This design was run with a modified .lib file in place of the original IHP SG13G2 PDK's. Gate delays, capacitances and power were changed (see the excerpt below), so these are not the results of the original IHP SG13G2. The PDK's .lef, .gds and wire RC files are unchanged.

<file path="config.mk">
export PLATFORM = ihp-sg13g2
export DESIGN_NAME = decoder24_strobe_flat
export DESIGN_NICKNAME = d
export VERILOG_FILES = /design/src/rtl/decoder24_strobe_if.sv /design/src/rtl/decoder24_strobe.sv /design/src/flat_wrapper.sv
export SDC_FILE = /design/constraint.sdc
export NUM_CORES = 1
export LEC_CHECK = 0
export BUFFER_PORTS_ARGS = -buffer_cell sg13g2_buf_2
export CAP_MARGIN = 40
export CORE_MARGIN = 20
export CORE_UTILIZATION = 35
export DETAILED_ROUTE_END_ITERATION = 7
export GPL_TIMING_DRIVEN = 0
export LIB_FILES = /design/modified/sg13g2_stdcell_typ_1p20V_25C.lib
export SETUP_SLACK_MARGIN = 0.5
export SLEW_MARGIN = 0
export SYNTH_ARGS = -nofsm -noshare
export SYNTH_HDL_FRONTEND = slang
export SYNTH_SLANG_ARGS = --single-unit
</file>
<file path="constraint.sdc">
create_clock -name clk -period 3.9 [get_ports clk]
set_input_delay 0.39 -clock clk [delete_from_list [all_inputs] [get_ports clk]]
set_output_delay 0.39 -clock clk [all_outputs]
set_load 0.02 [all_outputs]
</file>
<file path="src/rtl/decoder24_strobe_if.sv">
// Code handshake between a code source and the strobe decoder.
interface decoder24_strobe_if;
  logic       in_valid;
  logic       in_ready;
  logic [1:0] code;

  modport master (output in_valid, output code, input in_ready);
  modport slave  (input in_valid, input code, output in_ready);
endinterface

</file>
<file path="src/rtl/decoder24_strobe.sv">
// Sequenced 2-to-4 decoder: buffers 2-bit codes in a FIFO and replays each
// as a registered one-hot strobe with programmable hold and gap lengths.
module decoder24_strobe #(
  parameter int unsigned DEPTH = 4,
  parameter int unsigned CW    = 8
) (
  input  logic                     clk,
  input  logic                     rst,
  decoder24_strobe_if.slave        in_bus,
  input  logic                     en,
  input  logic [CW-1:0]            hold_len,
  input  logic [CW-1:0]            gap_len,
  output logic [3:0]               y,
  output logic                     busy,
  output logic [$clog2(DEPTH):0]   count
);

  localparam int unsigned AW = $clog2(DEPTH);

  typedef enum logic [1:0] {IDLE, DRIVE, GAP} state_t;

  state_t          state_q, state_d;
  logic [CW-1:0]   cnt_q, cnt_d;
  logic [3:0]      y_d;
  logic [1:0]      mem [DEPTH];
  logic [AW-1:0]   wr_ptr, rd_ptr;
  logic [1:0]      head;
  logic            push, pop;

  assign in_bus.in_ready = !rst && (count != (AW+1)'(DEPTH));
  assign push            = in_bus.in_valid && in_bus.in_ready;
  assign head            = mem[rd_ptr];
  assign busy            = (state_q != IDLE);

  always_comb begin
    state_d = state_q;
    cnt_d   = cnt_q;
    y_d     = y;
    pop     = 1'b0;
    case (state_q)
      IDLE: begin
        y_d = '0;
        if (en && count != '0) begin
          pop     = 1'b1;
          y_d     = 4'b0001 << head;
          cnt_d   = (hold_len == '0) ? '0 : hold_len - CW'(1);
          state_d = DRIVE;
        end
      end
      DRIVE: begin
        if (cnt_q != '0) begin
          cnt_d = cnt_q - CW'(1);
        end else begin
          y_d = '0;
          if (gap_len == '0) begin
            state_d = IDLE;
          end else begin
            cnt_d   = gap_len - CW'(1);
            state_d = GAP;
          end
        end
      end
      GAP: begin
        y_d = '0;
        if (cnt_q == '0) state_d = IDLE;
        else             cnt_d   = cnt_q - CW'(1);
      end
      default: begin
        y_d     = '0;
        state_d = IDLE;
      end
    endcase
  end

  always_ff @(posedge clk) begin
    if (rst) begin
      state_q <= IDLE;
      cnt_q   <= '0;
      y       <= '0;
    end else begin
      state_q <= state_d;
      cnt_q   <= cnt_d;
      y       <= y_d;
    end
  end

  // Pointers wrap naturally because DEPTH is a power of two.
  always_ff @(posedge clk) begin
    if (rst) begin
      wr_ptr <= '0;
      rd_ptr <= '0;
      count  <= '0;
    end else begin
      if (push) wr_ptr <= wr_ptr + AW'(1);
      if (pop)  rd_ptr <= rd_ptr + AW'(1);
      case ({push, pop})
        2'b10:   count <= count + (AW+1)'(1);
        2'b01:   count <= count - (AW+1)'(1);
        default: count <= count;
      endcase
    end
  end

  always_ff @(posedge clk) begin
    if (push) mem[wr_ptr] <= in_bus.code;
  end

endmodule

</file>
<file path="src/flat_wrapper.sv">
// flat-port wrapper written by rule: the top's interface ports become plain ports
module decoder24_strobe_flat 
#(
  parameter int unsigned DEPTH = 4,
  parameter int unsigned CW    = 8
)
  (clk, rst, en, hold_len, gap_len, y, busy, count, in_bus_in_valid, in_bus_code, in_bus_in_ready);
  decoder24_strobe_if in_bus_i ();
  input  logic clk;
  input  logic rst;
  input  logic en;
  input  logic [CW-1:0] hold_len;
  input  logic [CW-1:0] gap_len;
  output logic [3:0] y;
  output logic busy;
  output logic [$clog2(DEPTH):0] count;
  input wire logic [$bits(in_bus_i.in_valid)-1:0] in_bus_in_valid;
  input wire logic [$bits(in_bus_i.code)-1:0] in_bus_code;
  output wire logic [$bits(in_bus_i.in_ready)-1:0] in_bus_in_ready;
  assign in_bus_i.in_valid = in_bus_in_valid;
  assign in_bus_i.code = in_bus_code;
  assign in_bus_in_ready = in_bus_i.in_ready;
  decoder24_strobe #(.DEPTH(DEPTH), .CW(CW)) u_core (.clk(clk), .rst(rst), .in_bus(in_bus_i), .en(en), .hold_len(hold_len), .gap_len(gap_len), .y(y), .busy(busy), .count(count));
endmodule
</file>
<file path="ihp-sg13g2_excerpts/config.mk">
# Excerpt of ihp-sg13g2/config.mk
# A value set with ?= is a default, which the design's own settings replace.
export DONT_USE_CELLS += \
sg13g2_lgcp_1 \
sg13g2_sighold \
sg13g2_slgcp_1 \
sg13g2_dfrbp_2
export IO_PLACER_V ?= Metal2
export IO_PLACER_H ?= Metal3
export MIN_ROUTING_LAYER    ?= Metal2
export MAX_ROUTING_LAYER    ?= Metal5
</file>
<file path="ihp-sg13g2_excerpts/tech.lef">
# Excerpt of ihp-sg13g2/lef/sg13g2_tech.lef
LAYER Metal2
  TYPE ROUTING ;
  DIRECTION VERTICAL ;
  PITCH 0.48 ;
  WIDTH 0.20 ;
END Metal2
LAYER Metal3
  TYPE ROUTING ;
  DIRECTION HORIZONTAL ;
  PITCH 0.42 ;
  WIDTH 0.20 ;
END Metal3
LAYER Metal4
  TYPE ROUTING ;
  DIRECTION VERTICAL ;
  PITCH 0.48 ;
  WIDTH 0.20 ;
END Metal4
LAYER Metal5
  TYPE ROUTING ;
  DIRECTION HORIZONTAL ;
  PITCH 0.42 ;
  WIDTH 0.20 ;
END Metal5
# Excerpt of ihp-sg13g2/lef/sg13g2_stdcell.lef
SITE CoreSite
  CLASS CORE ;
  SIZE 0.48 BY 3.78 ;
END CoreSite
</file>
<file path="ihp-sg13g2_excerpts/setRC.tcl">
# Excerpt of ihp-sg13g2/setRC.tcl
# kohm/um and pF/um, for estimates until the routed wires are extracted.
set_layer_rc -layer Metal2 -resistance 2.53519E-03 -capacitance 1.69121E-04
set_layer_rc -layer Metal3 -resistance 1.54329E-03 -capacitance 1.82832E-04
set_layer_rc -layer Metal4 -resistance 6.31424E-04 -capacitance 1.66454E-04
set_layer_rc -layer Metal5 -resistance 6.84051E-04 -capacitance 8.57431E-05
set_wire_rc -signal -resistance 2.07259E-03 -capacitance 1.73072E-04
set_wire_rc -clock -resistance 2.48603E-03 -capacitance 1.44812E-04
</file>
<file path="ihp-sg13g2_excerpts/modified/cells.lib">
/* modified .lib: these are not the original PDK's values */
/* Excerpt of the modified library that the flow read. Cells: for some kinds of gate, the type with
   the most total area after synthesis of the first run. Some cells of the worst setup path after
   layout of the first run are included. Delay tables are given for some arcs of that path, cut to
   the rows and columns near its slews and loads. Where several tables fit an arc's edges, the
   slowest sets its delay; tables that set no delay on this path are left out. The other tables are
   samples, cut to their first index points. Everything else is left out. */
/* /design/modified/sg13g2_stdcell_typ_1p20V_25C.lib (modified) */
library (sg13g2_stdcell_typ_1p20V_25C) {
  delay_model : table_lookup;
  capacitive_load_unit (1,pf);
  leakage_power_unit : "1pW";
  time_unit : "1ns";
  voltage_unit : "1V";
  input_threshold_pct_fall : 50;
  input_threshold_pct_rise : 50;
  nom_voltage : 1.2;
  output_threshold_pct_fall : 50;
  output_threshold_pct_rise : 50;
  slew_lower_threshold_pct_fall : 20;
  slew_lower_threshold_pct_rise : 20;
  slew_upper_threshold_pct_fall : 80;
  slew_upper_threshold_pct_rise : 80;
  power_lut_template (POWER_7x7ds1) {
    variable_1 : input_transition_time;
    variable_2 : total_output_net_capacitance;
  }
  lu_table_template (TIMING_DELAY_7x7ds1) {
    variable_1 : input_net_transition;
    variable_2 : total_output_net_capacitance;
  }
  power_lut_template (passive_POWER_7x1ds1) {
    variable_1 : input_transition_time;
  }
  cell (sg13g2_a21oi_1) {
    area : 9.072;
    cell_leakage_power : 117.911;
    pin (Y) {
      direction : "output";
      function : "!((A1*A2)+B1)";
      max_capacitance : 0.3;
    }
    pin (A1) {
      direction : "input";
      capacitance : 0.00210974;
    }
    pin (A2) {
      direction : "input";
      capacitance : 0.00213464;
    }
    pin (B1) {
      direction : "input";
      capacitance : 0.0020148;
    }
  }
  cell (sg13g2_a221oi_1) {
    area : 14.5152;
    pin (Y) {
      direction : "output";
      function : "!((A1*A2)+(B1*B2)+C1)";
      max_capacitance : 0.3;
      timing () {
        related_pin : "B1";
        timing_sense : negative_unate;
        timing_type : combinational;
        when : "(A1 * !A2 * B2 * !C1)";
        cell_rise (TIMING_DELAY_7x7ds1) {
          index_1 ("0.0186, 0.0966");
          index_2 ("0.001, 0.0234");
          values ( \
            "0.167967, 0.521368", \
            "0.214905, 0.573672" \
          );
        }
      }
    }
    pin (A1) {
      direction : "input";
      capacitance : 0.00207658;
    }
    pin (A2) {
      direction : "input";
      capacitance : 0.00210173;
    }
    pin (B1) {
      direction : "input";
      capacitance : 0.00204717;
    }
    pin (B2) {
      direction : "input";
      capacitance : 0.00211441;
    }
    pin (C1) {
      direction : "input";
      capacitance : 0.00199913;
    }
  }
  cell (sg13g2_and2_1) {
    area : 9.072;
    cell_leakage_power : 132.106;
    pin (X) {
      direction : "output";
      function : "(A*B)";
      max_capacitance : 0.3;
    }
    pin (A) {
      direction : "input";
      capacitance : 0.00259341;
    }
    pin (B) {
      direction : "input";
      capacitance : 0.00258684;
    }
  }
  cell (sg13g2_and3_1) {
    area : 12.7008;
    pin (X) {
      direction : "output";
      function : "(A*B*C)";
      max_capacitance : 0.3;
      timing () {
        related_pin : "B";
        timing_sense : positive_unate;
        timing_type : combinational;
        cell_rise (TIMING_DELAY_7x7ds1) {
          index_1 ("0.0966, 0.174, 0.3294");
          index_2 ("0.001, 0.0234");
          values ( \
            "0.198565, 0.315133", \
            "0.233411, 0.352526", \
            "0.285386, 0.409263" \
          );
        }
      }
    }
    pin (A) {
      direction : "input";
      capacitance : 0.00258643;
    }
    pin (B) {
      direction : "input";
      capacitance : 0.0025647;
    }
    pin (C) {
      direction : "input";
      capacitance : 0.00257293;
    }
  }
  cell (sg13g2_buf_1) {
    area : 7.2576;
    pin (X) {
      direction : "output";
      function : "A";
      max_capacitance : 0.3;
      timing () {
        related_pin : "A";
        timing_sense : positive_unate;
        timing_type : combinational;
        cell_rise (TIMING_DELAY_7x7ds1) {
          index_1 ("0.0186, 0.0966");
          index_2 ("0.0234, 0.039, 0.0648");
          values ( \
            "0.167207, 0.230392, 0.334688", \
            "0.216381, 0.279669, 0.3838" \
          );
        }
      }
    }
    pin (A) {
      direction : "input";
      capacitance : 0.00187861;
    }
  }
  cell (sg13g2_buf_8) {
    area : 23.5872;
    cell_leakage_power : 637.275;
    pin (X) {
      direction : "output";
      function : "A";
      max_capacitance : 2.4;
    }
    pin (A) {
      direction : "input";
      capacitance : 0.0071096;
    }
  }
  cell (sg13g2_dfrbpq_1) {
    area : 48.9888;
    cell_leakage_power : 592.199;
    pin (Q) {
      direction : "output";
      function : "IQ";
      max_capacitance : 0.3;
      timing () {
        related_pin : "CLK";
        timing_sense : non_unate;
        timing_type : rising_edge;
        cell_fall (TIMING_DELAY_7x7ds1) {
          index_1 ("0.0186, 0.0966");
          index_2 ("0.001, 0.0234, 0.039");
          values ( \
            "0.154285, 0.209118, 0.243731", \
            "0.191894, 0.246853, 0.281603" \
          );
        }
      }
    }
    pin (CLK) {
      direction : "input";
      capacitance : 0.0025758;
      internal_power () {
        rise_power (passive_POWER_7x1ds1) {
          index_1 ("0.0186, 0.0966");
          values ( \
            "0.00872697, 0.0084218" \
          );
        }
      }
    }
    pin (D) {
      direction : "input";
      capacitance : 0.00132025;
    }
    pin (RESET_B) {
      direction : "input";
      capacitance : 0.00473059;
    }
    ff (IQ,IQN) {
      clear : "RESET_B'";
      clocked_on : "CLK";
      next_state : "D";
    }
  }
  cell (sg13g2_inv_1) {
    area : 5.4432;
    cell_leakage_power : 56.0728;
    pin (Y) {
      direction : "output";
      function : "!(A)";
      max_capacitance : 0.3;
      timing () {
        related_pin : "A";
        timing_sense : negative_unate;
        timing_type : combinational;
        cell_rise (TIMING_DELAY_7x7ds1) {
          index_1 ("0.0186, 0.0966, 0.174");
          index_2 ("0.001, 0.0234");
          values ( \
            "0.0316696, 0.130741", \
            "0.0613434, 0.196164", \
            "0.0761673, 0.247986" \
          );
        }
      }
    }
    pin (A) {
      direction : "input";
      capacitance : 0.00306817;
    }
  }
  cell (sg13g2_mux2_1) {
    area : 18.144;
    cell_leakage_power : 312.851;
    pin (X) {
      direction : "output";
      function : "(!S*A0)+(S*A1)";
      max_capacitance : 0.3;
      timing () {
        related_pin : "A0";
        timing_sense : positive_unate;
        timing_type : combinational;
        cell_rise (TIMING_DELAY_7x7ds1) {
          index_1 ("0.0186, 0.0966");
          index_2 ("0.001, 0.0234");
          values ( \
            "0.109645, 0.207655", \
            "0.158932, 0.257404" \
          );
        }
      }
      internal_power () {
        related_pin : "S";
        rise_power (POWER_7x7ds1) {
          index_1 ("0.0186, 0.0966");
          index_2 ("0.001, 0.0234");
          values ( \
            "0.0056276, 0.00586357", \
            "0.00557097, 0.00579497" \
          );
        }
      }
    }
    pin (A0) {
      direction : "input";
      capacitance : 0.00294738;
    }
    pin (A1) {
      direction : "input";
      capacitance : 0.00305769;
    }
    pin (S) {
      direction : "input";
      capacitance : 0.00535333;
    }
  }
  cell (sg13g2_nand2_1) {
    area : 7.2576;
    cell_leakage_power : 108.057;
    pin (Y) {
      direction : "output";
      function : "!(A*B)";
      max_capacitance : 0.3;
    }
    pin (A) {
      direction : "input";
      capacitance : 0.00202015;
    }
    pin (B) {
      direction : "input";
      capacitance : 0.00208468;
    }
  }
  cell (sg13g2_nand2_2) {
    area : 10.8864;
    pin (Y) {
      direction : "output";
      function : "!(A*B)";
      max_capacitance : 0.6;
      timing () {
        related_pin : "A";
        timing_sense : negative_unate;
        timing_type : combinational;
        cell_fall (TIMING_DELAY_7x7ds1) {
          index_1 ("0.174, 0.3294, 0.6408");
          index_2 ("0.001, 0.0468");
          values ( \
            "0.104595, 0.356108", \
            "0.13206, 0.453981", \
            "0.17186, 0.599845" \
          );
        }
      }
    }
    pin (A) {
      direction : "input";
      capacitance : 0.00391413;
    }
    pin (B) {
      direction : "input";
      capacitance : 0.00399919;
    }
  }
  cell (sg13g2_nor2_1) {
    area : 7.2576;
    cell_leakage_power : 71.3142;
    pin (Y) {
      direction : "output";
      function : "!(A+B)";
      max_capacitance : 0.3;
      internal_power () {
        related_pin : "B";
        rise_power (POWER_7x7ds1) {
          index_1 ("0.0186, 0.0966, 0.174");
          index_2 ("0.001, 0.0234, 0.039");
          values ( \
            "0.0015888, 0.00188597, 0.00188775", \
            "0.00152947, 0.00170581, 0.00173107", \
            "0.00163907, 0.00169008, 0.00170362" \
          );
        }
      }
    }
    pin (A) {
      direction : "input";
      capacitance : 0.00246295;
    }
    pin (B) {
      direction : "input";
      capacitance : 0.00236444;
    }
  }
  cell (sg13g2_nor4_2) {
    area : 21.7728;
    pin (Y) {
      direction : "output";
      function : "!(A+B+C+D)";
      max_capacitance : 0.6;
      timing () {
        related_pin : "B";
        timing_sense : negative_unate;
        timing_type : combinational;
        cell_rise (TIMING_DELAY_7x7ds1) {
          index_1 ("0.0186, 0.0966");
          index_2 ("0.001, 0.0468, 0.078");
          values ( \
            "0.160667, 0.575626, 0.854242", \
            "0.198976, 0.615941, 0.895114" \
          );
        }
      }
    }
    pin (A) {
      direction : "input";
      capacitance : 0.00466469;
    }
    pin (B) {
      direction : "input";
      capacitance : 0.0046309;
    }
    pin (C) {
      direction : "input";
      capacitance : 0.00459437;
    }
    pin (D) {
      direction : "input";
      capacitance : 0.00448252;
    }
  }
  cell (sg13g2_o21ai_1) {
    area : 9.072;
    cell_leakage_power : 110.177;
    pin (Y) {
      direction : "output";
      function : "!((A1+A2)*B1)";
      max_capacitance : 0.3;
      timing () {
        related_pin : "A1";
        timing_sense : negative_unate;
        timing_type : combinational;
        cell_rise (TIMING_DELAY_7x7ds1) {
          index_1 ("0.0186, 0.0966, 0.174");
          index_2 ("0.001, 0.0234, 0.039");
          values ( \
            "0.0655047, 0.219154, 0.324364", \
            "0.0934413, 0.250911, 0.356399", \
            "0.111606, 0.27809, 0.383963" \
          );
        }
      }
    }
    pin (A1) {
      direction : "input";
      capacitance : 0.00320297;
    }
    pin (A2) {
      direction : "input";
      capacitance : 0.00317357;
    }
    pin (B1) {
      direction : "input";
      capacitance : 0.00304915;
    }
  }
  cell (sg13g2_or2_2) {
    area : 10.8864;
    cell_leakage_power : 195.018;
    pin (X) {
      direction : "output";
      function : "(A+B)";
      max_capacitance : 0.6;
      timing () {
        related_pin : "A";
        timing_sense : positive_unate;
        timing_type : combinational;
        cell_rise (TIMING_DELAY_7x7ds1) {
          index_1 ("0.0186, 0.0966");
          index_2 ("0.001, 0.0468");
          values ( \
            "0.0865506, 0.179643", \
            "0.140559, 0.23465" \
          );
        }
      }
    }
    pin (A) {
      direction : "input";
      capacitance : 0.00184207;
    }
    pin (B) {
      direction : "input";
      capacitance : 0.00171272;
    }
  }
  cell (sg13g2_tiehi) {
    area : 7.2576;
    cell_leakage_power : 74.9053;
    pin (L_HI) {
      direction : "output";
      function : "1";
    }
  }
  cell (sg13g2_xnor2_1) {
    area : 14.5152;
    cell_leakage_power : 296.046;
    pin (Y) {
      direction : "output";
      function : "!(A^B)";
      max_capacitance : 0.3;
      timing () {
        related_pin : "A";
        timing_sense : non_unate;
        timing_type : combinational;
        cell_rise (TIMING_DELAY_7x7ds1) {
          index_1 ("0.0186, 0.0966");
          index_2 ("0.001, 0.0234, 0.039");
          values ( \
            "0.0652753, 0.223698, 0.331616", \
            "0.0983254, 0.2623, 0.370655" \
          );
        }
      }
    }
    pin (A) {
      direction : "input";
      capacitance : 0.00477852;
    }
    pin (B) {
      direction : "input";
      capacitance : 0.00432506;
    }
  }
}
</file>
(results with the modified .lib)
## The excerpt's cells in the synthesized netlist of the first run

Cells by type:

| cell | number | area of all instances (sq um) |
|---|---|---|
| dfrbpq_1 | 31 | 1518.7 |
| nor2_1 | 36 | 261.3 |
| mux2_1 | 10 | 181.4 |
| xnor2_1 | 9 | 130.6 |
| a21oi_1 | 13 | 117.9 |
| o21ai_1 | 13 | 117.9 |
| nor4_2 | 4 | 87.1 |
| a221oi_1 | 5 | 72.6 |
| nand2_1 | 10 | 72.6 |
| and2_1 | 6 | 54.4 |
| inv_1 | 10 | 54.4 |
| buf_8 | 2 | 47.2 |
| nand2_2 | 4 | 43.5 |
| or2_2 | 4 | 43.5 |
| buf_1 | 2 | 14.5 |
| and3_1 | 1 | 12.7 |
| tiehi | 1 | 7.3 |
| types not in the excerpt (17) | 55 | 672.8 |
| all cells | 216 | 3510.5 |

## Cell delays on the worst setup path of the routed design of the first run

Loads are pin plus wire capacitance. Wire resistance can move a delay away from a plain table lookup.

- Path kind: reg2reg
- Launch clock arrival: 0.3194 ns

Arcs:

| cell | pins | edges | wire delay to the input (ns) | input slew (ns) | fanout | load capacitance (pF) | arc delay (ns) | arrival at the output (ns) |
|---|---|---|---|---|---|---|---|---|
| dfrbpq_1 | CLK to Q | rise to fall | 0.0000 | 0.0524 | 5 | 0.0241 | 0.2268 | 0.5461 |
| nor4_2 | B to Y | fall to rise | 0.0004 | 0.0798 | 3 | 0.0132 | 0.3016 | 0.8482 |
| nand2_2 | A to Y | rise to fall | 0.0001 | 0.2536 | 4 | 0.0163 | 0.2145 | 1.0628 |
| o21ai_1 | A1 to Y | fall to rise | 0.0002 | 0.1630 | 1 | 0.0051 | 0.1390 | 1.2020 |
| and3_1 | B to X | rise to rise | 0.0000 | 0.1018 | 1 | 0.0081 | 0.2380 | 1.4401 |
| buf_8 | A to X | rise to rise | 0.0001 | 0.0775 | 7 | 0.0454 | 0.1476 | 1.5878 |
| buf_16 | A to X | rise to rise | 0.0008 | 0.0534 | 3 | 0.0190 | 0.1107 | 1.6993 |
| buf_1 | A to X | rise to rise | 0.0002 | 0.0295 | 8 | 0.0416 | 0.2471 | 1.9466 |
| nor2_2 | A to Y | rise to fall | 0.0012 | 0.2530 | 1 | 0.0026 | 0.1174 | 2.0652 |
| a221oi_1 | B1 to Y | fall to rise | 0.0000 | 0.0792 | 1 | 0.0018 | 0.2164 | 2.2816 |

- Arrival: 2.2816 ns
- Data required time: 4.0573 ns
- Slack: 1.7757 ns

(results with the modified .lib)
==> results of run 1 <==
-- cell usage after synthesis, types with 5 or more instances --
master / number
a21oi_1: 13
inv_1: 10
nand2_1: 10
a22oi_1: 9
o21ai_1: 13
nand2b_1: 6
and2_1: 6
mux2_1: 10
dfrbpq_1: 31
nand3_1: 5
nor2b_1: 6
a221oi_1: 5
xnor2_1: 9
nor2_1: 36
nor3_1: 9
xor2_1: 5
-- path summary, 6_finish.rpt --
kind | startpoint | to | slack (ns) | depth (start not counted)
worst max register to register | u_core.cnt_q[0]$_SDFFE_PP0P_ | u_core.cnt_q[3]$_SDFFE_PP0P_ | 1.78 | 9
worst min-delay path | rst | u_core.count[2]$_SDFFE_PP0P_ | 0.32 | 2
worst min register to register | u_core.rd_ptr[1]$_SDFFE_PP0P_ | u_core.rd_ptr[1]$_SDFFE_PP0P_ | 0.37 | 2
worst max-delay path | u_core.cnt_q[0]$_SDFFE_PP0P_ | u_core.cnt_q[3]$_SDFFE_PP0P_ | 1.78 | 9
-- flip-flops by register name (all words and copies together), names as in the netlist, named ones only --
| register | count |
|---|---|
| u_core.y | 4 |
| u_core.state_q | 2 |
| u_core.rd_ptr | 2 |
| u_core.count | 3 |
| u_core.cnt_q | 8 |
| u_core.wr_ptr | 2 |
| u_core.mem | 8 |
-- final cells by class --
class / count / area share
multi-input cells: 169 / 0.438
flip-flops and latches: 31 / 0.365
repair buffers: 33 / 0.0707
tie cells: 31 / 0.0541
clock buffers: 9 / 0.0314
plain buffers: 5 / 0.0257
inverters: 10 / 0.0131
clock inverters: 1 / 0.00131
-- cells by family after synthesis --
kind of cell	count (synthesis)
xor+xnor	14
flops	31
mux	12
compound gates	42
simple gates	101
other cells	1
buf+inv	15
-- power by group --
group | switching [mW] | internal, mW
clock network | 0.0694 | 0.0642
logic | 0.193 | 0.153
registers | 0.0449 | 0.419
total | 0.307 | 0.636
-- worst max-delay path, stage by stage (launching register included) --
cell	delay, ns
dfrbpq_1	0.23
nor4_2	0.30
nand2_2	0.21
o21ai_1	0.14
and3_1	0.24
buf_8	0.15
buf_16	0.11
buf_1	0.25
nor2_2	0.12
a221oi_1	0.22
-- placed cells by master, fill, tap and decap left out, types with 6 or more instances in the layout --
cell type  netlist  final
a21oi_1         13     13
a22oi_1          9      9
and2_1           6      6
buf_2            0     30
buf_4            0      9
dfrbpq_1        31     31
inv_1           10     11
mux2_1          10     10
nand2_1         10     10
nand2b_1         6      6
nor2_1          36     36
nor2b_1          6      6
nor3_1           9      9
o21ai_1         13     13
tiehi            1     31
xnor2_1          9      9
-- routing by layer --
metal,global-route usage,part of all wire,vias up
Metal4,0,0.0049,0
Metal3,0.0751,0.44,12
Metal5,0,0,-
Metal2,0.115,0.56,682
Metal1,-,-,898
-- through the flow --
stage / hold slack, ns / area [um^2] / util / power (mW) / cells
4_1_cts: 0.308 / 4160 / 0.441 / 0.949 / 289
5_1_grt: 0.306 / 4160 / 0.441 / 1.01 / 289
3_3_place_gp: 0.335 / 4000 / 0.424 / 0.808 / 276
6_report: 0.324 / 4160 / 0.441 / 0.944 / 289
2_1_floorplan: 0.319 / 3730 / - / 0.717 / 246
3_5_place_dp: 0.361 / 4020 / 0.426 / 0.815 / 279
==> results by group, run 1 <==
Synth
  – Compound-Gate Fraction of Synth Area: 0.123
  – YS warnings: 1
  – Post-synthesis simple-gate area fraction: 0.265
  – XOR/XNOR Fraction of Synth Area: 0.0579
  – Share of the synthesized area in the top cell type: 0.433
  – Main combinational cell family by area after synthesis: simple AND/OR/NAND/NOR gates
  – Ranking of synthesized cells by area: dfrbpq_1 43%, nor2_1 7.4%, mux2_1 5.2%
  – Post-synthesis mux area share: 0.0734
  – Syn_area_per_cell: 16.3 um^2
  – Cell variety after synth: 34
  – Post-Syn Area: 3510 um^2
  – Synth Flop Type: dfrbpq_1
  – Synth Register Bits: 31
  – Register area share after synthesis: 0.433
  – Cells after Synth: 216
  – Synth area leader: dfrbpq_1

Flow run
  – Max-cap viol count: 0

Clocking
  – # clock sinks: 31
  – Root buf cell: buf_4
  – Setup Buffers After CTS: 0
  – CTS Hold Buffers Added: 0
  – Total CTS buffers: 9
  – CTS tree: done
  – Longest Clk Path Bufs: 2
  – H-tree Lvls: 3
  – Worst-Skew Late Latency: 0.32 ns
  – Clk slew on worst S/H paths: 0.05 ns
  – Post-CTS resize count: 0

Worst setup path
  – Crit path kind: reg2reg
  – Critical path required time: 4.06 ns
  – Worst Path Max Fanout: 8
  – Startpoint Class: flip-flop
  – Worst Path Arrival: 2.28 ns
  – CP endpoint kind: flip-flop

Layout
  – Multi-input gate area: 1820 um^2
  – Ant. Diodes: 0
  – Layout area overhead: 18.4%
  – Final layout net count: 312
  – Filler cell count: 583
  – Share of cells above drive strength 1: 0.197
  – Register Area: 1520 um^2

Global route
  – GRT Util Overall: 0.0462
  – Antenna violations before repair: 0
  – Vias in the first global route: 1729
  – First-pass GRT wire length: 10.1 mm
  – Largest net degree at the start of global routing: 9
  – Grt total ovfl: 0

Timing
  – Slew @ Worst Pin: 0.369 ns
  – Max-slew violation count: 0
  – Final setup viols: 0
  – Relative slew slack: 0.853
  – RSZ-0062 raised after global routing: no
  – Setup TNS: 0 ns
  – Max-fanout violation count: 0
  – Post-layout minimum cycle time: 2.12 ns
  – Maximum clock rate: 0.471 GHz
  – Clock skew: 0.00384 ns
  – Setup WS post-layout: 1.78 ns
  – Hold Vio Cnt, Final: 0
  – Period utilization: 0.545

Drt
  – DRT iter0 DRCs: 95
  – Drt pass-1 iters: 4
  – Detail Route Antenna Nets: 0
  – Metal3 wire len: 2.68 mm
  – Total number of vias: 1592
  – Routed len/inst: 21.1 um
  – Via density: 5.51
  – DRT Metal2 WL: 3.39 mm
  – Metal4 WL post-DR: 30 um
  – Drt drc: 0
  – Routed WL: 6.10 mm

Floorplanning
  – Core Region: 9430 um^2
  – DIE AREA: 19600 um^2
  – Starting Density: 0.372
  – Die Height: 140 um
  – Die W: 140 um
  – Cell Rows: 25
  – Tapcell count: 0
  – Num ports: 31

Pwr
  – Peak supply drop: 1.73 mV
  – Leak: 435 nW
  – Pwr dens: 227 nW/um^2

Placed design
  – Gpl congestion: 0.477
  – PortBufs: 30
  – DP Wirelength: 5.00 mm
  – Pre-CTS setup slack: 1.43 ns

Outcome
  – Status: complete, no violations

Hold path
  – Hold Path Class: in2reg
Power figures use the tool's default switching activity.
==> inputs of run 2 (changes only) <==
Clock period 3.9 ns to 1.8 ns, I/O delays scaled along.
(results with the modified .lib)
==> run 2 against run 1 <==
Net effect: via count is 9.2% higher; count of clock-buffer cells in the layout is 6 higher; setup slack worse by 1.9 ns; largest power group is now combinational logic; total power grew to 2.6 times the previous value; worst hold slack worse by 0.21 ns; critical path depth is 1 higher; utilization is 6.0 points higher; maximum frequency is 13% higher; global-route usage is 0.28 points higher; the flow now finishes with violations (negative setup slack).
==> results by group, run 2 (same netlist as run 1, synthesis figures left out) <==
Worst setup path
  – R2R Path End: u_core.cnt_q[3]$_SDFFE_PP0P_
  – Crit path largest cell delay: 0.25 ns (-0.05 ns)
  – Critical path origin: u_core.cnt_q[4]$_SDFFE_PP0P_
  – Startpoint Class: flip-flop
  – Worst Path Arrival: 2.04 ns (-0.24 ns)
  – Crit path cell chain: nor4_2 > buf_1 > nand2_2 > o21ai_1 > and3_1 > buf_8 > buf_16 > buf_16 > nor2_2 > a221oi_1
  – Reg2Reg Launch Point: u_core.cnt_q[4]$_SDFFE_PP0P_
  – Worst Path Max Fanout: 8 (unchanged)
  – Worst r2r path cells: 10 (+1)
  – CP endpoint kind: flip-flop
  – Crit path kind: reg2reg
  – CP max-delay cell: nor4_2
  – Critical path required time: 1.96 ns (-2.10 ns)
  – Worst setup path end: u_core.cnt_q[3]$_SDFFE_PP0P_
  – R2R Setup Slk: -0.08 ns (-1.86 ns)
  – Crit-path most repeated cell: buf_16

Floorplanning
  – Tapcell count: 0 (unchanged)
  – Die Height: 140 um (unchanged)
  – Num ports: 31 (unchanged)
  – DIE AREA: 19600 um^2 (unchanged)
  – Cell Rows: 25 (unchanged)
  – Die W: 140 um (unchanged)
  – Starting Density: 0.372 (unchanged)
  – Core Region: 9430 um^2 (unchanged)

Clocking
  – Worst-Skew Late Latency: 0.33 ns (about the same)
  – H-tree Lvls: 3 (unchanged)
  – Clk slew on worst S/H paths: 0.06 ns (about the same)
  – Total CTS buffers: 9 (unchanged)
  – Longest Clk Path Bufs: 2 (unchanged)
  – CTS Hold Buffers Added: 0 (unchanged)
  – Root buf cell: buf_4
  – CTS tree: done
  – # clock sinks: 31 (unchanged)

Timing
  – Clock skew: 0.00378 ns (-0.0000614 ns)
  – Hold Vio Cnt, Final: 0 (unchanged)
  – Final setup viols: 6 (+6)
  – Slew @ Worst Pin: 0.404 ns (+0.0356 ns)
  – Hold slack: 0.114 ns (-0.209 ns)
  – Maximum clock rate: 0.532 GHz (+13%)
  – Max-slew violation count: 0 (unchanged)
  – Period utilization: 1.04 (+0.500)
  – Post-layout minimum cycle time: 1.88 ns (-0.244 ns)
  – Relative slew slack: 0.839 (-0.0142)
  – Setup WS post-layout: -0.0799 ns (-1.86 ns)
  – Max-fanout violation count: 0 (unchanged)
  – RSZ-0062 raised after global routing: yes
  – Setup TNS: -0.219 ns (-0.219 ns)

Hold path
  – Hold Path Class: in2reg

Drt
  – Total number of vias: 1738 (+9.2%)
  – Drt drc: 0 (unchanged)
  – Metal4 WL post-DR: 80 um (+170%)
  – Routed WL: 6.72 mm (+10%)
  – DRT iter0 DRCs: 87 (-8.4%)
  – Metal3 wire len: 2.81 mm (+5.0%)
  – Uppermost layer routed: Metal4
  – Routed len/inst: 20.6 um (-2.4%)
  – Drt pass-1 iters: 6 (+2)
  – Via density: 5.33 (-3.2%)
  – DRT Metal2 WL: 3.82 mm (+13%)
  – Detail Route Antenna Nets: 0 (unchanged)

Placed design
  – Placed Cells: 279 (unchanged)
  – DP Wirelength: 4.92 mm (-1.6%)
  – Gpl congestion: 0.477 (about the same)
  – Placed Area: 4050 um^2 (+0.59%)
  – PortBufs: 30 (unchanged)

Layout
  – Most frequent cells in the layout: 34 x buf_2, 31 x buf_1, 31 x tiehi, 28 x nor2_1, 21 x dfrbpq_1
  – Share of cells above drive strength 1: 0.316 (+0.119)
  – Final non-filler cell total: 326 (+13%)
  – Ant. Diodes: 0 (unchanged)
  – Commonest non-fill, non-tap cell in the layout: buf_2
  – Final layout net count: 343 (+9.9%)
  – Filler cell count: 564 (-3.3%)
  – Layout area overhead: 34.6%
  – Final Instance Area: 4720 um^2 (+14%)
  – Regs by FF count: u_core.cnt_q (8), u_core.mem (8), u_core.y (4)

Global route
  – GRT Util Overall: 0.0490 (+0.00278)
  – Largest net degree at the start of global routing: 9 (unchanged)
  – Grt total ovfl: 0 (unchanged)
  – Vias in the first global route: 1764 (+2.0%)
  – First-pass GRT wire length: 10.8 mm (+7.0%)
  – Antenna violations before repair: 0 (unchanged)

Outcome
  – Failing checks: negative setup slack
  – Status: finished with violations

Pwr
  – Pwr dens: 511 nW/um^2 (+130%)
  – Peak supply drop: 5.43 mV (+210%)
  – Post-layout power: 2.41 mW (+160%)
  – Leak: 397 nW (-8.8%)

Flow run
  – Max-cap viol count: 0 (unchanged)
## run 2: cell types whose count changed in the layout (fill, tap and decap cells not counted), moves of 8 or more
cell | before | now
dfrbpq_2 | 0 | 10
a21oi_1 | 13 | 4
nor2_2 | 1 | 9
dfrbpq_1 | 31 | 21
nor2_1 | 36 | 28
buf_1 | 5 | 31
a21oi_2 | 1 | 10
## run 2: stage by stage
stage | utilization | setup WS, ns
floorplan | - | 0.233
global placement | 0.427 | -0.0940
detailed placement | 0.429 | -0.458
CTS | 0.487 | -0.00660
global route | 0.501 | -0.204
finish | 0.501 | -0.0799
## run 2: report_power, final
group / internal [mW] / switching [mW]
Sequential: 0.917 / 0.0900
Clock: 0.167 / 0.160
Combinational: 0.532 / 0.548
Total: 1.62 / 0.798
## run 2: metal layers
| layer | vias up | global-route usage |
|---|---|---|
| Metal3 | 20 | 0.0787 |
| Metal5 | - | 0 |
| Metal2 | 749 | 0.123 |
| Metal1 | 969 | - |
| Metal4 | 0 | 0 |
## run 2: timing repair
action / in CTS / in global routing
setup buffers: 21 / 10
pin swaps: 18 / 17
endpoints found under the setup margin: 22 / 26
gates cloned: 0 / 0
gates resized for setup: 35 / 13
## run 2: area by class of cell
cell class / count / area [um^2] / area share
plain buffers: 5 / 107 / 0.0227
inverters: 10 / 59.9 / 0.0127
multi-input cells: 169 / 1930 / 0.409
tie cells: 31 / 225 / 0.0476
clock inverters: 1 / 5.44 / 0.00115
repair buffers: 64 / 684 / 0.145
clock buffers: 15 / 174 / 0.0369
flip-flops and latches: 31 / 1540 / 0.325
## run 2: worst max-delay path: cells and delay by family (launching register included)
family,cells,cell delay [ns]
flops,1,0.20
compound gates,2,0.34
simple gates,4,0.65
buf+inv,4,0.51
## run 2: worst min path at each step
stage / cells after the start / startpoint / end / slack, ns
2_1_floorplan: 1 / rst / u_core.cnt_q[0]$_SDFFE_PP0P_ / 0.25
3_3_place_gp: 2 / u_core.rd_ptr[1]$_SDFFE_PP0P_ / u_core.rd_ptr[1]$_SDFFE_PP0P_ / 0.34
3_5_place_dp: 2 / u_core.rd_ptr[1]$_SDFFE_PP0P_ / u_core.rd_ptr[1]$_SDFFE_PP0P_ / 0.34
4_1_cts: 2 / rst / u_core.count[2]$_SDFFE_PP0P_ / 0.1
5_1_grt: 2 / rst / u_core.count[2]$_SDFFE_PP0P_ / 0.09
6_report: 2 / rst / u_core.count[2]$_SDFFE_PP0P_ / 0.11
==> inputs of run 3 (changes only) <==
Settings changed: SKIP_CTS_REPAIR_TIMING set to 1.
(results with the modified .lib)
==> run 3 against run 2 <==
Net effect: the run still ends with negative setup slack unresolved; maximum frequency fell by 0.94%; final cell count down 2.8%; die area stayed put; worst hold slack gained 0.035 ns; via count shrank 3.6%; critical path type unchanged; largest power group is now sequential cells; first-iteration DRC count rose by 15%; count of clock-buffer cells in the layout is the same.
==> results by group, run 3 (same netlist as run 1, synthesis figures left out) <==
Global route
  – Antenna violations before repair: 0 (unchanged)
  – First-pass GRT wire length: 10.1 mm (-6.6%)
  – Vias in the first global route: 1672 (-5.2%)
  – Grt total ovfl: 0 (unchanged)
  – Largest net degree at the start of global routing: 9 (unchanged)
  – GRT Util Overall: 0.0457 (-0.00325)

Layout
  – Layout area overhead: 30.3%
  – Share of cells above drive strength 1: 0.281 (-0.0352)
  – Register Area: 1540 um^2 (unchanged)
  – Final core occ: 0.485 (-0.0158)
  – Multi-input gate area: 1870 um^2 (-3.1%)
  – Most frequent cells in the layout: 33 x buf_2, 31 x tiehi, 27 x nor2_1, 24 x buf_1, 21 x dfrbpq_1
  – Commonest non-fill, non-tap cell in the layout: buf_2
  – Ant. Diodes: 0 (unchanged)
  – Regs by FF count: u_core.cnt_q (8), u_core.mem (8), u_core.y (4)
  – Final layout net count: 334 (-2.6%)
  – Filler cell count: 584 (+3.5%)

Worst setup path
  – Crit path cell chain: nor4_2 > nand2_2 > o21ai_1 > and3_1 > buf_8 > buf_16 > buf_16 > nor2_2 > a221oi_1
  – CP delay by family, top: simple AND/OR/NAND/NOR gates
  – R2R Path End: u_core.cnt_q[3]$_SDFFE_PP0P_
  – Startpoint Class: flip-flop
  – Crit path largest cell delay: 0.30 ns (+0.05 ns)
  – CP endpoint kind: flip-flop
  – Worst Path Arrival: 2.06 ns (+0.02 ns)
  – Crit-path most repeated cell: buf_16
  – Worst path bufs/invs: 3 (-1)
  – Reg2Reg Launch Point: u_core.cnt_q[2]$_SDFFE_PP0P_
  – Critical path required time: 1.96 ns (about the same)
  – R2R Setup Slk: -0.1 ns (-0.02 ns)
  – Worst Path Max Fanout: 8 (unchanged)
  – Worst r2r path cells: 9 (-1)
  – Crit path kind: reg2reg
  – CP max-delay cell: nor4_2

Drt
  – Total number of vias: 1675 (-3.6%)
  – Metal3 wire len: 2.78 mm (-1.3%)
  – Drt pass-1 iters: 4 (-2)
  – Via density: 5.28 (-0.89%)
  – DRT iter0 DRCs: 100 (+15%)
  – Uppermost layer routed: Metal4
  – Routed len/inst: 20.9 um (+1.6%)
  – Routed WL: 6.63 mm (-1.2%)
  – DRT Metal2 WL: 3.82 mm (-0.10%)
  – Drt drc: 0 (unchanged)
  – Detail Route Antenna Nets: 0 (unchanged)
  – Metal4 WL post-DR: 38 um (-53%)

Floorplanning
  – Starting Density: 0.372 (unchanged)
  – DIE AREA: 19600 um^2 (unchanged)
  – Die W: 140 um (unchanged)
  – Cell Rows: 25 (unchanged)
  – Tapcell count: 0 (unchanged)
  – Die Height: 140 um (unchanged)
  – Num ports: 31 (unchanged)
  – Core Region: 9430 um^2 (unchanged)

Timing
  – Post-layout minimum cycle time: 1.90 ns (+0.0179 ns)
  – Max-fanout violation count: 0 (unchanged)
  – Period utilization: 1.05 (+0.00994)
  – Maximum clock rate: 0.527 GHz (-0.94%)
  – Hold slack: 0.150 ns (+0.0352 ns)
  – RSZ-0062 raised after global routing: yes
  – Max-slew violation count: 0 (unchanged)
  – Setup WS post-layout: -0.0978 ns (-0.0179 ns)
  – Slew @ Worst Pin: 0.372 ns (-0.0328 ns)
  – Relative slew slack: 0.852 (+0.0131)
  – Setup TNS: -0.195 ns (+0.0241 ns)
  – Final setup viols: 4 (-2)
  – Hold Vio Cnt, Final: 0 (unchanged)
  – Clock skew: 0.00409 ns (+0.000315 ns)

Outcome
  – Status: finished with violations
  – Failing checks: negative setup slack

Placed design
  – Gpl congestion: 0.477 (unchanged)
  – DP Wirelength: 4.92 mm (unchanged)
  – PortBufs: 30 (unchanged)

Pwr
  – Peak supply drop: 3.77 mV (-31%)
  – Pwr dens: 503 nW/um^2 (-1.5%)
  – Leak: 403 nW (+1.5%)
  – Post-layout power: 2.30 mW (-4.6%)

Flow run
  – Max-cap viol count: 0 (unchanged)

Hold path
  – Hold path cells: 2 (unchanged)
  – Hold Path Class: in2reg
  – WHS Endpoint: u_core.count[2]$_SDFFE_PP0P_
  – Hold_sp: rst

Clocking
  – Root buf cell: buf_4
  – CTS tree: done
  – H-tree Lvls: 3 (unchanged)
  – Total CTS buffers: 9 (unchanged)
  – Worst-Skew Late Latency: 0.33 ns (about the same)
  – Longest Clk Path Bufs: 2 (unchanged)
  – # clock sinks: 31 (unchanged)
  – Clk slew on worst S/H paths: 0.06 ns (about the same)
-- run 3: final cells by class --
type / count / area share
multi-input combinational: 169 / 0.409
sequential: 31 / 0.336
timing repair buffer: 55 / 0.131
tie: 31 / 0.0492
clock buffer: 15 / 0.0381
buffer: 5 / 0.0234
inverter: 10 / 0.0119
clock inverter: 1 / 0.00119
-- run 3: report_power, final --
group | total, mW | switching, mW | internal [mW]
clock network | 0.327 | 0.159 | 0.167
registers | 1.01 | 0.0945 | 0.917
logic | 0.964 | 0.491 | 0.474
total | 2.30 | 0.744 | 1.56
-- run 3: worst max path at each step --
stage | to | cells after the start | slack (ns) | start
6_report | u_core.cnt_q[3]$_SDFFE_PP0P_ | 9 | -0.1 | u_core.cnt_q[2]$_SDFFE_PP0P_
5_1_grt | u_core.cnt_q[3]$_SDFFE_PP0P_ | 9 | -0.20 | u_core.cnt_q[2]$_SDFFE_PP0P_
4_1_cts | u_core.cnt_q[3]$_SDFFE_PP0P_ | 9 | -0.31 | u_core.cnt_q[1]$_SDFFE_PP0P_
3_5_place_dp | u_core.cnt_q[3]$_SDFFE_PP0P_ | 10 | -0.46 | gap_len[0]
3_3_place_gp | u_core.cnt_q[3]$_SDFFE_PP0P_ | 9 | -0.09 | gap_len[0]
2_1_floorplan | u_core.cnt_q[3]$_SDFFE_PP0P_ | 8 | 0.23 | u_core.cnt_q[6]$_SDFFE_PP0P_
-- run 3: layer usage --
layer   track usage  vias up
Metal4            0        0
Metal1            -      950
Metal2        0.111      717
Metal5            0        -
Metal3       0.0760        8
-- run 3: metrics by stage --
step,instances,worst slack (ns),area (um^2)
finish,317,-0.0978,4580
global route,317,-0.196,4580
CTS,295,-0.306,4230
detailed placement,279,-0.458,4050
global placement,276,-0.0940,4020
floorplan,246,0.233,3750
